==> src/rtl/keypad_pkg.sv <==
// rtl/keypad_pkg.sv - shared types and helpers for the matrix keypad scanner
package keypad_pkg;

  typedef enum logic [1:0] {IDLE, PRESS_DB, HELD, RELEASE_DB} kp_state_e;

  typedef enum logic [1:0] {NONE, SINGLE, MULTI} frame_class_e;

  // Keeps a 1x1 matrix from producing a zero-width code bus.
  function automatic int code_width(input int n);
    return (n <= 1) ? 1 : $clog2(n);
  endfunction

endpackage

==> src/rtl/keypad_col_scan.sv <==
// rtl/keypad_col_scan.sv - column strobe ring, row capture and frame-end pulse
module keypad_col_scan
  import keypad_pkg::*;
#(
  parameter int NROWS    = 4,
  parameter int NCOLS    = 4,
  parameter int SCAN_DIV = 16
) (
  input  logic                   ph1,
  input  logic                   reset,
  input  logic [NROWS-1:0]       rows,
  output logic [NCOLS-1:0]       columns,
  output logic [NROWS*NCOLS-1:0] frame,
  output logic                   frame_done
);

  localparam int CTW  = $clog2(SCAN_DIV);
  localparam int COLW = (NCOLS > 1) ? $clog2(NCOLS) : 1;

  logic [CTW-1:0]           r_cyc;
  logic [COLW-1:0]          r_col;
  logic [NCOLS-1:0]         r_columns;
  logic [NROWS*NCOLS-1:0]   r_frame;
  logic                     w_col_last;
  logic                     w_frame_last;

  assign w_col_last   = (r_cyc == CTW'(SCAN_DIV - 1));
  assign w_frame_last = w_col_last && (r_col == COLW'(NCOLS - 1));
  assign columns      = r_columns;
  assign frame_done   = w_frame_last;

  always_ff @(posedge ph1 or negedge reset) begin
    if (!reset) begin
      r_cyc     <= '0;
      r_col     <= '0;
      r_columns <= NCOLS'(1);
      r_frame   <= '0;
    end else if (w_col_last) begin
      r_cyc <= '0;
      r_frame[int'(r_col)*NROWS +: NROWS] <= rows;
      if (w_frame_last) begin
        r_col     <= '0;
        r_columns <= NCOLS'(1);
      end else begin
        r_col     <= r_col + COLW'(1);
        r_columns <= r_columns << 1;
      end
    end else begin
      r_cyc <= r_cyc + CTW'(1);
    end
  end

  // Last column is merged live so the classifier sees the whole frame on the frame-end edge.
  always_comb begin
    frame = r_frame;
    frame[int'(r_col)*NROWS +: NROWS] = rows;
  end

endmodule

==> src/rtl/keypad_scanner.sv <==
// rtl/keypad_scanner.sv - debounced keypad scanner with auto-repeat and valid/ready output
module keypad_scanner
  import keypad_pkg::*;
#(
  parameter int NROWS       = 4,
  parameter int NCOLS       = 4,
  parameter int SCAN_DIV    = 16,
  parameter int DEBOUNCE    = 4,
  parameter int REPEAT_DLY  = 32,
  parameter int REPEAT_RATE = 8,
  localparam int CW         = code_width(NROWS * NCOLS)
) (
  input  logic             ph1,
  input  logic             reset,
  input  logic [NROWS-1:0] rows,
  output logic [NCOLS-1:0] columns,
  output logic [CW-1:0]    key_code,
  output logic             key_valid,
  input  logic             key_ready,
  output logic             overflow,
  input  logic             overflow_clr
);

  localparam int NK   = NROWS * NCOLS;
  localparam int CNTW = $clog2(DEBOUNCE + 1);
  localparam int RW   = $clog2(REPEAT_DLY + REPEAT_RATE + 1);

  logic [NK-1:0]  w_frame;
  logic           w_frame_done;
  logic [1:0]     w_hits;
  logic [CW-1:0]  w_idx;
  frame_class_e   w_class;

  kp_state_e      r_state, w_state_nxt;
  logic [CW-1:0]  r_cand, w_cand_nxt;
  logic [CNTW-1:0] r_cnt, w_cnt_nxt, w_cnt_inc;
  logic [RW-1:0]  r_rpt, w_rpt_nxt, w_rpt_inc;
  logic           w_emit;

  logic [CW-1:0]  r_code;
  logic           r_valid;
  logic           r_ovf;

  keypad_col_scan #(.NROWS(NROWS), .NCOLS(NCOLS), .SCAN_DIV(SCAN_DIV)) u_scan (
    .ph1        (ph1),
    .reset      (reset),
    .rows       (rows),
    .columns    (columns),
    .frame      (w_frame),
    .frame_done (w_frame_done)
  );

  always_comb begin
    w_hits = 2'd0;
    w_idx  = '0;
    for (int i = 0; i < NK; i++) begin
      if (w_frame[i]) begin
        w_idx = CW'(i);
        if (w_hits != 2'd2) w_hits = w_hits + 2'd1;
      end
    end
    case (w_hits)
      2'd0:    w_class = NONE;
      2'd1:    w_class = SINGLE;
      default: w_class = MULTI;
    endcase
  end

  assign w_cnt_inc = r_cnt + CNTW'(1);
  assign w_rpt_inc = r_rpt + RW'(1);

  always_comb begin
    w_state_nxt = r_state;
    w_cand_nxt  = r_cand;
    w_cnt_nxt   = r_cnt;
    w_rpt_nxt   = r_rpt;
    w_emit      = 1'b0;
    if (w_frame_done) begin
      case (r_state)
        IDLE: begin
          if (w_class == SINGLE) begin
            w_cand_nxt = w_idx;
            if (DEBOUNCE == 1) begin
              w_emit      = 1'b1;
              w_state_nxt = HELD;
              w_rpt_nxt   = '0;
            end else begin
              w_state_nxt = PRESS_DB;
              w_cnt_nxt   = CNTW'(1);
            end
          end
        end
        PRESS_DB: begin
          if (w_class != SINGLE) begin
            w_state_nxt = IDLE;
          end else if (w_idx != r_cand) begin
            w_cand_nxt = w_idx;
            w_cnt_nxt  = CNTW'(1);
          end else if (w_cnt_inc == CNTW'(DEBOUNCE)) begin
            w_emit      = 1'b1;
            w_state_nxt = HELD;
            w_rpt_nxt   = '0;
          end else begin
            w_cnt_nxt = w_cnt_inc;
          end
        end
        HELD: begin
          if (w_class == NONE) begin
            w_state_nxt = (DEBOUNCE == 1) ? IDLE : RELEASE_DB;
            w_cnt_nxt   = CNTW'(1);
          end else if (w_class == SINGLE && w_idx == r_cand && REPEAT_DLY != 0) begin
            // After the first repeat the counter cycles DLY..DLY+RATE-1.
            if (w_rpt_inc == RW'(REPEAT_DLY + REPEAT_RATE)) begin
              w_emit    = 1'b1;
              w_rpt_nxt = RW'(REPEAT_DLY);
            end else begin
              w_emit    = (w_rpt_inc == RW'(REPEAT_DLY));
              w_rpt_nxt = w_rpt_inc;
            end
          end
        end
        RELEASE_DB: begin
          if (w_class != NONE) begin
            w_state_nxt = HELD;
          end else if (w_cnt_inc == CNTW'(DEBOUNCE)) begin
            w_state_nxt = IDLE;
          end else begin
            w_cnt_nxt = w_cnt_inc;
          end
        end
        default: w_state_nxt = IDLE;
      endcase
    end
  end

  always_ff @(posedge ph1 or negedge reset) begin
    if (!reset) begin
      r_state <= IDLE;
      r_cand  <= '0;
      r_cnt   <= '0;
      r_rpt   <= '0;
    end else begin
      r_state <= w_state_nxt;
      r_cand  <= w_cand_nxt;
      r_cnt   <= w_cnt_nxt;
      r_rpt   <= w_rpt_nxt;
    end
  end

  always_ff @(posedge ph1 or negedge reset) begin
    if (!reset) begin
      r_code  <= '0;
      r_valid <= 1'b0;
      r_ovf   <= 1'b0;
    end else begin
      if (w_emit && (!r_valid || key_ready)) begin
        r_code  <= w_cand_nxt;
        r_valid <= 1'b1;
      end else if (r_valid && key_ready) begin
        r_valid <= 1'b0;
      end
      if (w_emit && r_valid && !key_ready) r_ovf <= 1'b1;
      else if (overflow_clr)               r_ovf <= 1'b0;
    end
  end

  assign key_code  = r_code;
  assign key_valid = r_valid;
  assign overflow  = r_ovf;

endmodule
==> config.mk <==
export PLATFORM = ihp-sg13g2
export DESIGN_NAME = keypad_scanner
export DESIGN_NICKNAME = d
export VERILOG_FILES = /design/src/rtl/keypad_pkg.sv /design/src/rtl/keypad_col_scan.sv /design/src/rtl/keypad_scanner.sv
export SDC_FILE = /design/constraint.sdc
export NUM_CORES = 1
export LEC_CHECK = 0
export ABC_AREA = 1
export ABC_CLOCK_PERIOD_IN_PS = 2300
export BUFFER_PORTS_ARGS = -buffer_cell sg13g2_buf_2
export CAP_MARGIN = 20
export CORE_MARGIN = 35
export CORE_UTILIZATION = 55
export DETAILED_ROUTE_END_ITERATION = 12
export GPL_ROUTABILITY_DRIVEN = 0
export GPL_TIMING_DRIVEN = 0
export PLACE_DENSITY = 0.75
export SLEW_MARGIN = 25
export SYNTH_ARGS = -nofsm -noshare
export SYNTH_HDL_FRONTEND = slang
export SYNTH_SLANG_ARGS = --single-unit
==> constraint.sdc <==
create_clock -name ph1 -period 2.3 [get_ports ph1]
set_clock_uncertainty 0.1 [all_clocks]
set_input_delay 0.46 -clock ph1 [delete_from_list [all_inputs] [get_ports ph1]]
set_output_delay 0.46 -clock ph1 [all_outputs]
set_load 0.03 [all_outputs]
# After elaboration in Yosys (flattened, before gate mapping)
# Index checks and enable logic that the tools add are counted.
[classes] n_addsub=20 eq_ne=39 n_reduce_logical=19 mux=90 shifts=2
[ops] cell="2-to-1 mux 2 bit" count=39
[ops] cell="2-to-1 mux 4 bit" count=19
[ops] cell="!= test 2 bit (second input constant)" count=23
[ops] cell="2-to-1 mux 6 bit" count=6
[ops] cell="negator 4 -> 33 bit" count=1
[ops] cell="variable shift 4 x 33 -> 16 bit (first input constant)" count=1
[ops] cell="variable part select 4 x 33 -> 16 bit" count=1
[ops] cell="adder 2 x 1 -> 2 bit (second input constant)" count=16
[ops] cell="2-to-1 mux 3 bit" count=6
[ops] cell="bitwise mux 16 bit" count=1
[ops] cell="2-to-1 mux 1 bit" count=13
[ops] cell="== test 6 bit (second input constant)" count=2
[ops] cell="case mux 3 bit (4 select lines)" count=1
[ops] cell="case mux 6 bit (2 select lines)" count=1
[ops] cell="!= test 3 bit (second input constant)" count=3
[ops] cell="case mux 2 bit (4 select lines)" count=1
[ops] cell="case mux 4 bit (2 select lines)" count=1
[ops] cell="nonzero test 2 bit" count=4
[ops] cell="AND reduction 7 bit" count=1
[ops] cell="adder 6 x 1 -> 6 bit (second input constant)" count=1
[ops] cell="== test 2 x 1 -> 1 bit (second input constant)" count=3
[ops] cell="== test 2 bit (second input constant)" count=3
[ops] cell="logical AND 1 bit" count=6
[ops] cell="logical NOT 2 bit" count=3
[ops] cell="other kinds (13)" count=14
[word_totals] wordCells=181 output_inout_bits=10 ff_bits=47 input_bits=8

# Longest topological paths before layout
# Gate-level depths: netlist (run 1).
[logic_depth] ltp_word=60 depth_mapped=21 ltp_nobuf=20

# Hierarchy
# Synthesis (run 1) repeated with hierarchy kept, for this count alone.
[unflattened] cells_unflattened=390 hier_area_um2=5187.4
[by_module_without_submodules] module="keypad_scanner" area_each_um2=2761.5 cells_each=229 instances=1 seq_area_each_um2=1028.8
[by_module_without_submodules] module="keypad_col_scan" area_each_um2=2425.9 cells_each=161 instances=1 seq_area_each_um2=1273.7

# Worst setup path before layout (run 1)
# No wires, ideal clock.
[synth_timing] path_kind="input -> register" startpoint="input port rows[2]" endpoint="register r_code[0] (netlist: key_code[0])" setup_ns=0.120 n_path_buf=0 path_slack_ns=0.349 t_required_ns=2.080 t_arrival_ns=1.731 stages=13 path_cell_list="inv_1 > nor2_1 > a21oi_1 > nand2_1 > nor3_1 > xnor2_1 > nor2_1 > nor2b_2 > nand2_1 > nor3_2 > nand2_2 > nor2_1 > nor2_1"
[synth_via] elab_chain_len=57 word_cells_on_any_way=99 classes_between="15 x add/sub; 20 x eq/ne; 1 x shift; 59 x mux; 4 x reduce/logical"
[synth_lines] element="start, declared" line_no="keypad_scanner.sv:15" text="input logic [NROWS-1:0] rows,"
[synth_lines] element="variable part select 4 x 33 -> 16 bit (*)" line_no="keypad_col_scan.sv:56" text="frame[int'(r_col)*NROWS +: NROWS] = rows;"
[synth_lines] element="bitwise mux 16 bit (*)" line_no="keypad_col_scan.sv:56"
[synth_lines] element="2-to-1 mux 1 bit" line_no="keypad_scanner.sv:57" text="if (w_frame[i]) begin"
[synth_lines] element="adder 2 x 1 -> 2 bit or != test 2 bit (tied branches)" line_no="keypad_scanner.sv:59" text="if (w_hits != 2'd2) w_hits = w_hits + 2'd1;"
[synth_lines] element="2-to-1 mux 2 bit" line_no="keypad_scanner.sv:59"
[synth_lines] element="2-to-1 mux 2 bit" line_no="keypad_scanner.sv:57"
[synth_lines] element="adder 2 x 1 -> 2 bit or != test 2 bit (tied branches)" line_no="keypad_scanner.sv:59"
[synth_lines] element="2-to-1 mux 2 bit" line_no="keypad_scanner.sv:59"
[synth_lines] element="[... 41 more ...]"
[synth_lines] element="case mux 2 bit (2 select lines)" line_no="keypad_scanner.sv:62" text="case (w_hits)"
[synth_lines] element="== test 2 x 1 -> 1 bit" line_no="keypad_scanner.sv:81, keypad_scanner.sv:111"
[synth_lines] element="logical AND 1 bit" line_no="keypad_scanner.sv:111" text="end else if (w_class == SINGLE && w_idx == r_cand && REPEAT_DLY != 0) begin"
[synth_lines] element="2-to-1 mux 1 bit" line_no="keypad_scanner.sv:111"
[synth_lines] element="2-to-1 mux 1 bit" line_no="keypad_scanner.sv:108" text="if (w_class == NONE) begin"
[synth_lines] element="case mux 1 bit (2 select lines)" line_no="keypad_scanner.sv:79" text="case (r_state)"
[synth_lines] element="2-to-1 mux 1 bit" line_no="keypad_scanner.sv:78" text="if (w_frame_done) begin"
[synth_lines] element="logical AND 1 bit" line_no="keypad_scanner.sv:156" text="if (w_emit && (!r_valid || key_ready)) begin"
[synth_lines] element="end signal, assigned" line_no="keypad_scanner.sv:157" text="r_code <= w_cand_nxt;"
[synth_lines] element="end, declared" line_no="keypad_scanner.sv:40" text="logic [CW-1:0] r_code;"
# Mark *: on every way between the ends. The rest lies on a longest branch, timed or not.
# A chain may end at the register's enable or synchronous reset.

# Worst setup path after layout (run 1)
[layout_timing] startpoint="register u_scan.r_col[1]" endpoint="register r_code[1] (netlist: key_code[1])"
[layout_via] elab_chain_len=58 word_cells_on_any_way=103 classes_between="16 x add/sub; 21 x eq/ne; 2 x shift; 59 x mux; 5 x reduce/logical"
[layout_lines] element="start, declared" line_no="keypad_col_scan.sv:21" text="logic [COLW-1:0] r_col;"
[layout_lines] element="start signal, assigned" line_no="keypad_col_scan.sv:45" text="r_col <= r_col + COLW'(1);"
[layout_lines] element="negator 4 -> 33 bit" line_no="keypad_col_scan.sv:56"
[layout_lines] element="variable part select 4 x 33 -> 16 bit or variable shift 4 x 33 -> 16 bit (tied branches)" line_no="keypad_col_scan.sv:56"
[layout_lines] element="bitwise mux 16 bit" line_no="keypad_col_scan.sv:56"
[layout_lines] element="2-to-1 mux 1 bit" line_no="keypad_scanner.sv:57"
[layout_lines] element="adder 2 x 1 -> 2 bit or != test 2 bit (tied branches)" line_no="keypad_scanner.sv:59"
[layout_lines] element="2-to-1 mux 2 bit" line_no="keypad_scanner.sv:59"
[layout_lines] element="2-to-1 mux 2 bit" line_no="keypad_scanner.sv:57"
[layout_lines] element="adder 2 x 1 -> 2 bit or != test 2 bit (tied branches)" line_no="keypad_scanner.sv:59"
[layout_lines] element="[... 42 more ...]"
[layout_lines] element="case mux 2 bit (2 select lines)" line_no="keypad_scanner.sv:62"
[layout_lines] element="== test 2 x 1 -> 1 bit" line_no="keypad_scanner.sv:81, keypad_scanner.sv:111"
[layout_lines] element="logical AND 1 bit" line_no="keypad_scanner.sv:111"
[layout_lines] element="2-to-1 mux 1 bit" line_no="keypad_scanner.sv:111"
[layout_lines] element="2-to-1 mux 1 bit" line_no="keypad_scanner.sv:108"
[layout_lines] element="case mux 1 bit (2 select lines)" line_no="keypad_scanner.sv:79"
[layout_lines] element="2-to-1 mux 1 bit" line_no="keypad_scanner.sv:78"
[layout_lines] element="logical AND 1 bit" line_no="keypad_scanner.sv:156"
# Several ways; a longest one is shown, not always the timed one.

==> results.cfg, run 1 <==
[synth]
post-synth-top-count-cell = nand2_1
synth-seq-cells = 47
synth_seq_area_share_pct = 45.8
synth.avg_cell_area_um2 = 13.5
syn-instance-count = 371
synth.largest_area_cell = dfrbpq_1
synth.net_count = 379
synth_top_cell_area_share_pct = 45.8
synthTopCellsByCount = nand2_1 (78), nor2_1 (51), dfrbpq_1 (47)
synth_ff_type = dfrbpq_1
netlist_area_um2 = 5020
synth.distinct_cells = 27
yosys_warnings = 1
synth_area_leaders = dfrbpq_1 (46%), nand2_1 (11%), nor2_1 (7.4%)

[final_layout]
area_growth_pct = 9.25
final_net_count = 427
design_area_um2 = 5490
n_antenna_cell = 0
drive_gt1_share_pct = 14.6
fillers = 477

[timing]
drv_fanout = 0
worstMarginPinSlew_ns = 0.319
post-route-min-period_ns = 2.13
tns_ns = 0
finalCritPeriodShare_pct = 92.7
setup_violations = 0
final-hold-violation-count = 0
slew_viol_final = 0
maxSlewHeadroom_pct = 87.3
max_freq_ghz = 0.469

[floorplanning]
io_pins = 18
die_y_um = 166
start_util_pct = 58.0
die_area_um2 = 27400
die_w_um = 166
nWellTaps = 0
rows = 24
core-area_um2 = 8670

[clock_network]
cts_tree = done
cts_max_level = 3
root_buffer = buf_4
clkTransAtPathRegs_ns = 0.05
cts_made_buffers = 9
max-clock-path-buffers = 2
cts_sinks = 47
clk_latency_ns = 0.24

[setup_path]
cp-end-kind = flop
r2r_end = key_code[1]$_DFFE_PN0P_
start_kind = flop
r2r_start = u_scan.r_col[1]$_DFFE_PN0P_
cpMaxStageDelayCell = dfrbpq_2
rr_worst_depth = 16
path_class = flop to flop
crit_start = u_scan.r_col[1]$_DFFE_PN0P_
rrSetupSlack_ns = 0.17
crit_fanout = 8
endpoint = key_code[1]$_DFFE_PN0P_
cp.required_ns = 2.31
cp_data_arrival_time_ns = 2.14
max_stage_delay_ns = 0.23
crit_top_cell = nand2_1
path_cells = nand2_1 -> buf_4 -> buf_1 -> nand2_1 -> o21ai_1 -> nor2_2 -> nand2_2 -> a21o_1 -> xnor2_1 -> nor2_1 -> nor2b_2 -> nand2_1 -> nor3_2 -> buf_1 -> a21oi_1 -> nor2_1

[global_route]
overflow = 0
grt_max_degree = 9
antenna_found_initial = 0
grt_pass1_vias = 2375
grt_use_total_pct = 4.39
grt_pass1_wl_um = 13600

[route]
dr.pass1.iters = 4
via_per_inst = 5.82
drt_iter0_markers = 133
postRouteAntennaNets = 0
num_vias = 2431
drc = 0
wl_per_cell_um = 20.5
routed_wl_um = 8590

[outcome]
outcome = completed

[power_and_ir_drop]
powerDensity_nw_per_um2 = 266
p_total_w = 0.00146
p_leak_nw = 217
irDropWorstVdd_mv = 2.87

[place]
place_hpwl_um = 6510
port_buffers = 17
placed_area_um2 = 5270

[flow_run]
maxCapViolations = 0

[worst_hold_path]
hold_class = flop to flop
==> flip-flops by register name, summed over array words and instances, names as in the netlist <==
signal / flops
r_cand: 4
key_code: 4
u_scan.r_frame: 16
r_cnt: 3
u_scan.columns: 4
u_scan.r_col: 2
u_scan.r_cyc: 4
key_valid: 1
overflow: 1
r_state: 2
r_rpt: 6
==> metrics by stage <==
step / utilization, % / std cells / hold WS, ns / setup WS [ns]
after floorplan: - / 371 / 0.148 / 0.349
after global placement: 59.8 / 388 / 0.159 / -0.0700
after detailed placement: 60.8 / 401 / 0.164 / -0.0964
after CTS: 62.7 / 413 / 0.172 / 0.00968
after global routing: 63.3 / 418 / 0.190 / -0.0222
final: 63.3 / 418 / 0.171 / 0.168
==> report_power, final <==
part | switching (W) | total [W] | internal, W
Combinational | 0.0000471 | 0.0000702 | 0.0000231
Sequential | 0.00000349 | 0.00107 | 0.00107
Clock | 0.000171 | 0.000316 | 0.000145
==> worst min-delay path by stage <==
stage / startpoint / end / slack [ns] / cells past startpoint
2_1_floorplan: u_scan.r_cyc[0]$_DFF_PN0_ / u_scan.r_cyc[0]$_DFF_PN0_ / 0.15 / 1
3_3_place_gp: u_scan.r_cyc[1]$_DFF_PN0_ / u_scan.r_cyc[1]$_DFF_PN0_ / 0.16 / 1
3_5_place_dp: u_scan.r_cyc[1]$_DFF_PN0_ / u_scan.r_cyc[1]$_DFF_PN0_ / 0.16 / 1
4_1_cts: u_scan.r_cyc[1]$_DFF_PN0_ / u_scan.r_cyc[1]$_DFF_PN0_ / 0.17 / 1
5_1_grt: u_scan.r_cyc[1]$_DFF_PN0_ / u_scan.r_cyc[1]$_DFF_PN0_ / 0.19 / 1
6_report: u_scan.r_cyc[1]$_DFF_PN0_ / u_scan.r_cyc[1]$_DFF_PN0_ / 0.17 / 1
==> cell families (layout without fill, tap and decap cells) <==
group | after synthesis | count (layout) | synth area share, %
AO/OA/AOI/OAI | 67 | 67 | 12.5
XOR/XNOR | 8 | 8 | 2.31
buffers and inverters | 51 | 98 | 6.14
flip-flops | 47 | 47 | 45.8
multiplexers | 5 | 5 | 1.81
AND/OR/NAND/NOR | 193 | 193 | 31.4
==> cells in the final DEF (no fill, tap or decap) <==
master    synthesis  layout
a21o_1            4       4
a21oi_1          24      24
a21oi_2           1       1
and3_1            1       1
buf_1             3      19
buf_2             0      21
buf_4             2      11
dfrbpq_1         47      45
dfrbpq_2          0       2
inv_1            44      45
inv_2             1       1
inv_4             1       1
mux2_1            5       5
nand2_1          78      77
nand2_2          10      11
nand2b_1          6       6
nand3_1          19      19
nand4_1           4       4
nor2_1           51      49
nor2_2            7       9
nor2b_1           3       3
nor2b_2           1       1
nor3_1            9       8
nor3_2            2       3
nor4_1            1       1
o21ai_1          38      38
or2_1             1       1
xnor2_1           6       6
xor2_1            2       2
==> per-layer routing <==
layer	track usage (%)	up-vias	routed length (um)	share of wire, %
Metal5	0	-	0	0
Metal4	0.0331	0	159	1.9
Metal3	7.35	33	3870	45
Metal2	10.5	1077	4560	53
Metal1	-	1321	-	-
==> final cells by class <==
cell class | count | area [um2] | share of cell area [%]
Buffer | 5 | 50.8 | 0.926
Clock buffer | 9 | 131 | 2.38
Clock inverter | 1 | 5.44 | 0.0992
Inverter | 46 | 258 | 4.69
Multi-Input combinational cell | 273 | 2430 | 44.3
Sequential cell | 47 | 2310 | 42.0
Timing Repair Buffer | 37 | 307 | 5.59
==> critical path, delay by kind of cell, from the launching register on <==
kind	cells	cell delay [ns]
xor gates and xnor gates	1	0.10
DFF	1	0.23
AOI/OAI and AO/OA	3	0.32
and+or+nand+nor	9	0.90
buffers and inverters	3	0.36
==> repair_timing <==
action	4_1_cts	5_1_grt
hold buffers	0	0
setup endpoints to repair	12	21
gates resized for setup	1	6
setup buffers	2	5
pin swaps	1	4
Note: power is estimated with default switching activity, not from simulation.
==> run 2, diff against run 1 <==
--- a/config.mk
+++ b/config.mk
@@ -9,7 +9,6 @@
 export ABC_CLOCK_PERIOD_IN_PS = 2300
 export BUFFER_PORTS_ARGS = -buffer_cell sg13g2_buf_2
 export CAP_MARGIN = 20
-export CORE_MARGIN = 35
 export CORE_UTILIZATION = 55
 export DETAILED_ROUTE_END_ITERATION = 12
 export GPL_ROUTABILITY_DRIVEN = 0
==> results.cfg, run 2 (same netlist as run 1, synthesis figures left out) <==
[outcome]
outcome = completed

[clock_network]
max-clock-path-buffers = 2
cts_sinks = 47
cts_hold_buffers = 0
cts_max_level = 3
clk_latency_ns = 0.24
root_buffer = buf_4
cts_made_buffers = 9
cts_tree = done
clkTransAtPathRegs_ns = 0.04

[power_and_ir_drop]
swShare_pct = 15.5
irDropWorstVdd_mv = 3.41
powerDensity_nw_per_um2 = 259
power_switching_w = 0.000227
p_leak_nw = 207
intPower_w = 0.00124
comb_power_share_pct = 5.1
seqPwrFrac_pct = 73.1
pwr-share-clk_pct = 21.8

[floorplanning]
io_pins = 18
rows = 24
nWellTaps = 0
die_w_um = 131
die_y_um = 131
die_area_um2 = 17000
core-area_um2 = 8620
start_util_pct = 58.3

[place]
port_buffers = 17
place_hpwl_um = 6430
placed_area_um2 = 5270

[route]
routed_wl_um = 8780
postRouteAntennaNets = 0
via_per_inst = 5.97
dr.pass1.iters = 4
wl_per_cell_um = 20.1
num_vias = 2601
drc = 0
drt_iter0_markers = 156

[timing]
final-hold-violation-count = 0
finalCritPeriodShare_pct = 93.2
worstMarginPinSlew_ns = 0.319
setup_violations = 0
drv_fanout = 0
max_freq_ghz = 0.466
post-route-min-period_ns = 2.14
slew_viol_final = 0
maxSlewHeadroom_pct = 87.3

[worst_hold_path]
worstHoldPathCells = 1
hold_end = u_scan.r_cyc[0]$_DFF_PN0_
worstHoldStart = u_scan.r_cyc[0]$_DFF_PN0_
hold_class = flop to flop

[final_layout]
drive_gt1_share_pct = 15.6
final_cell_mix = nand2_1 (71), nor2_1 (48), inv_1 (45), dfrbpq_1 (45), o21ai_1 (38)
area_growth_pct = 12.5
final_util_pct = 65.5
largest_reg_flops = 16
n_antenna_cell = 0
mostFrequentLayoutCell = nand2_1
final_net_count = 445
largest_registers = u_scan.r_frame (16), r_rpt (6)
design_area_um2 = 5650
fillers = 465
top_register = u_scan.r_frame

[global_route]
grt_max_degree = 9
grt_use_total_pct = 7.13
grt_pass1_vias = 2523
grt_pass1_wl_um = 14100
antenna_found_initial = 0
overflow = 0

[setup_path]
path_cells = inv_4 -> nand2_2 -> buf_4 -> buf_4 -> o21ai_1 -> buf_2 -> inv_2 -> nor2_2 -> nand2_2 -> nor2_2 -> nor2_1 -> o21ai_1 -> nand4_1 -> or2_1 -> nor3_2 -> nand2_2 -> nor2_1 -> nor2_1
rrSetupSlack_ns = 0.16
cpMaxStageDelayCell = dfrbpq_2
r2r_start = u_scan.r_col[1]$_DFFE_PN0P_
rr_worst_depth = 18
max_stage_delay_ns = 0.23
start_kind = flop
cp_data_arrival_time_ns = 2.16
crit_fanout = 8
cp.required_ns = 2.32
cp-end-kind = flop
r2r_end = key_code[0]$_DFFE_PN0P_
path_class = flop to flop

[flow_run]
maxCapViolations = 0
## run 2: how the worst max path moves through the flow
| stage | startpoint | end | slack [ns] |
|---|---|---|---|
| after CTS | u_scan.r_col[1]$_DFFE_PN0P_ | key_code[0]$_DFFE_PN0P_ | 0.03 |
| final | u_scan.r_col[1]$_DFFE_PN0P_ | key_code[0]$_DFFE_PN0P_ | 0.16 |
| after global placement | rows[2] | key_code[1]$_DFFE_PN0P_ | -0.07 |
| after global routing | u_scan.r_col[1]$_DFFE_PN0P_ | key_code[0]$_DFFE_PN0P_ | -0.02 |
| after detailed placement | rows[2] | key_code[0]$_DFFE_PN0P_ | -0.15 |
| after floorplan | rows[2] | key_code[0]$_DFFE_PN0P_ | 0.35 |
## run 2: layout make-up
class,count,area (um2),area share (%)
Multi-Input combinational cell,273,2460,43.5
Sequential cell,47,2310,40.8
Timing Repair Buffer,55,443,7.84
Inverter,46,258,4.56
Clock buffer,9,131,2.31
Buffer,5,50.8,0.899
Clock inverter,1,5.44,0.0963
## run 2: through the flow
stage	hold WS (ns)	cells	TNS [ns]	worst slack (ns)	total power (W)
after floorplan	0.148	371	0	0.349	0.00112
after global placement	0.159	388	-0.304	-0.0716	0.00115
after detailed placement	0.161	401	-1.02	-0.149	0.00115
after CTS	0.174	416	0	0.0321	0.00147
after global routing	0.182	436	-0.0682	-0.0168	0.00151
final	0.172	436	0	0.156	0.00147
## run 2: repair_timing
action,CTS,global route
gates resized for setup,3,13
setup buffers,5,20
pin swaps,2,15
setup endpoints to repair,12,21
cloned,0,0
## run 2: critical path: cells and delay by family (launching register included)
| kind | cells | cell delay [ns] |
|---|---|---|
| flip-flops | 1 | 0.23 |
| AND/OR/NAND/NOR | 11 | 1.06 |
| buffers and inverters | 5 | 0.36 |
| AO/OA/AOI/OAI | 2 | 0.26 |
## run 2: per-layer routing
| layer | GRT usage (%) | vias up | wire [um] |
|---|---|---|---|
| Metal5 | 0 | - | 4 |
| Metal4 | 0.192 | 2 | 203 |
| Metal3 | 11.3 | 49 | 3890 |
| Metal2 | 17.9 | 1191 | 4680 |
| Metal1 | - | 1359 | - |
## run 2: power groups by stage
stage	Combinational [W]	Clock, W	Sequential [W]
floorplan	0.0000401	0	0.00108
global placement	0.0000635	0	0.00108
detailed placement	0.0000677	0	0.00108
CTS	0.0000693	0.000328	0.00107
global route	0.0000837	0.000358	0.00107
finish	0.0000748	0.000319	0.00107
==> run 3, diff against run 2 <==
--- a/config.mk
+++ b/config.mk
@@ -6,14 +6,14 @@
 export NUM_CORES = 1
 export LEC_CHECK = 0
 export ABC_AREA = 1
-export ABC_CLOCK_PERIOD_IN_PS = 2300
+export ABC_CLOCK_PERIOD_IN_PS = 2440
 export BUFFER_PORTS_ARGS = -buffer_cell sg13g2_buf_2
-export CAP_MARGIN = 20
-export CORE_UTILIZATION = 55
+export CAP_MARGIN = 10
+export CORE_UTILIZATION = 50
 export DETAILED_ROUTE_END_ITERATION = 12
 export GPL_ROUTABILITY_DRIVEN = 0
 export GPL_TIMING_DRIVEN = 0
-export PLACE_DENSITY = 0.75
+export PLACE_DENSITY = 0.69
 export SLEW_MARGIN = 25
 export SYNTH_ARGS = -nofsm -noshare
 export SYNTH_HDL_FRONTEND = slang
==> constraint.sdc (replaced) <==
create_clock -name ph1 -period 2.44 [get_ports ph1]
set_clock_uncertainty 0.1 [all_clocks]
set_input_delay 0.488 -clock ph1 [delete_from_list [all_inputs] [get_ports ph1]]
set_output_delay 0.488 -clock ph1 [all_outputs]
set_load 0.03 [all_outputs]
==> results.cfg, run 3 (same netlist as run 1, synthesis figures left out) <==
[worst_hold_path]
worstHoldStart = u_scan.r_cyc[0]$_DFF_PN0_
hold_end = u_scan.r_cyc[0]$_DFF_PN0_
worstHoldPathCells = 1
hold_class = flop to flop

[global_route]
grt_use_total_pct = 6.65
grt_pass1_vias = 2438
grt_pass1_wl_um = 13700
grt_max_degree = 9
antenna_found_initial = 0
overflow = 0

[setup_path]
path_cells = inv_4 -> nand2_2 -> buf_4 -> buf_1 -> o21ai_1 -> nor2_1 -> nand2_2 -> nor2_2 -> nor2_1 -> o21ai_1 -> nand4_1 -> or2_1 -> nor3_2 -> nand2_2 -> nor2_1 -> nor2_1
max_stage_delay_ns = 0.25
cp-end-kind = flop
rrSetupSlack_ns = 0.20
cpMaxStageDelayCell = dfrbpq_2
r2r_start = u_scan.r_col[1]$_DFFE_PN0P_
rr_worst_depth = 16
crit_fanout = 8
cp.required_ns = 2.45
crit_top_cell = nor2_1
cp_data_arrival_time_ns = 2.25
path_class = flop to flop
start_kind = flop
r2r_end = key_code[2]$_DFFE_PN0P_

[clock_network]
cts_max_level = 3
cts_sinks = 47
root_buffer = buf_4
cts_tree = done
clkTransAtPathRegs_ns = 0.05
clk_latency_ns = 0.23
cts_made_buffers = 9
max-clock-path-buffers = 2
cts_hold_buffers = 0

[route]
via_per_inst = 5.81
dr.pass1.iters = 4
wl_per_cell_um = 19.8
drc = 0
routed_wl_um = 8230
postRouteAntennaNets = 0
drt_iter0_markers = 103
num_vias = 2419

[floorplanning]
die_w_um = 135
die_area_um2 = 18300
die_y_um = 135
start_util_pct = 51.2
io_pins = 18
nWellTaps = 0
rows = 26
core-area_um2 = 9810

[final_layout]
n_antenna_cell = 0
final_util_pct = 55.7
mostFrequentLayoutCell = nand2_1
top_register = u_scan.r_frame
fillers = 560
largest_reg_flops = 16
regArea_um2 = 2310
multi_input_area_um2 = 2430
final_net_count = 425
drive_gt1_share_pct = 13.5
largest_registers = u_scan.r_frame (16), r_rpt (6)
area_growth_pct = 8.74
final_cell_mix = nand2_1 (77), nor2_1 (50), inv_1 (45), dfrbpq_1 (45), o21ai_1 (38)

[power_and_ir_drop]
powerDensity_nw_per_um2 = 252
p_leak_nw = 295
seqPwrFrac_pct = 73.4
pwr-share-clk_pct = 21.8
irDropWorstVdd_mv = 2.28
power_switching_w = 0.000210
p_total_w = 0.00138
comb_power_share_pct = 4.8
intPower_w = 0.00117
swShare_pct = 15.3

[timing]
slew_viol_final = 0
max_freq_ghz = 0.447
maxSlewHeadroom_pct = 87.1
post-route-min-period_ns = 2.24
fin_ws_ns = 0.204
final-hold-violation-count = 0
finalCritPeriodShare_pct = 91.7
drv_fanout = 0
setup_violations = 0
worstMarginPinSlew_ns = 0.324

[place]
place_hpwl_um = 6310
port_buffers = 17
post-place-ws_ns = 0.0557

[flow_run]
maxCapViolations = 0

[outcome]
outcome = completed
-- run 3: stage by stage --
stage / TNS, ns / cell area (um2) / instances / hold WS [ns]
3_5_place_dp: 0 / 5270 / 401 / 0.160
2_1_floorplan: 0 / 5020 / 371 / 0.148
5_1_grt: -0.0133 / 5460 / 416 / 0.189
6_report: 0 / 5460 / 416 / 0.168
4_1_cts: 0 / 5410 / 411 / 0.173
3_3_place_gp: 0 / 5180 / 388 / 0.160
-- run 3: layout make-up --
type                            instances  share of cell area [%]
Buffer                                  5                   0.930
Clock buffer                            9                    2.39
Clock inverter                          1                  0.0996
Inverter                               46                    4.72
Multi-Input combinational cell        273                    44.4
Sequential cell                        47                    42.2
Timing Repair Buffer                   35                    5.21
-- run 3: power by group through the flow --
stage                     registers, W  clock network [W]  logic (W)
final                          0.00101           0.000300  0.0000657
after global routing           0.00101           0.000344  0.0000746
after CTS                      0.00101           0.000312  0.0000643
after detailed placement       0.00102                  0  0.0000638
after global placement         0.00102                  0  0.0000600
after floorplan                0.00102                  0  0.0000378
-- run 3: layer usage --
layer   up-vias  wire [um]  global-route usage (%)  part of all wire [%]
Metal1     1319          -                       -                     -
Metal2     1055       4390                    16.6                    53
Metal3       45       3710                    10.7                    45
Metal4        0        127                       0                   1.5
Metal5        -          0                       0                     0
-- run 3: worst max-delay path by stage --
stage	endpoint	cells after the start	from
6_report	key_code[2]$_DFFE_PN0P_	16	u_scan.r_col[1]$_DFFE_PN0P_
5_1_grt	key_code[2]$_DFFE_PN0P_	20	u_scan.r_col[1]$_DFFE_PN0P_
4_1_cts	key_code[3]$_DFFE_PN0P_	16	u_scan.r_col[1]$_DFFE_PN0P_
3_5_place_dp	key_code[3]$_DFFE_PN0P_	14	rows[2]
3_3_place_gp	key_code[3]$_DFFE_PN0P_	14	rows[2]
2_1_floorplan	key_code[0]$_DFFE_PN0P_	13	rows[2]
-- run 3: worst max-delay path, delay by kind of cell (launching register included) --
kind,cells,cell delay (ns)
AND/OR/NAND/NOR,11,1.14
AO/OA/AOI/OAI,2,0.34
buffers and inverters,3,0.29
flip-flops,1,0.25
-- run 3: repair_timing --
item                                   CTS  global route
resized for setup                        0             5
setup endpoints to repair                0            14
setup buffers                            0             5
endpoints found under the hold margin    0             0
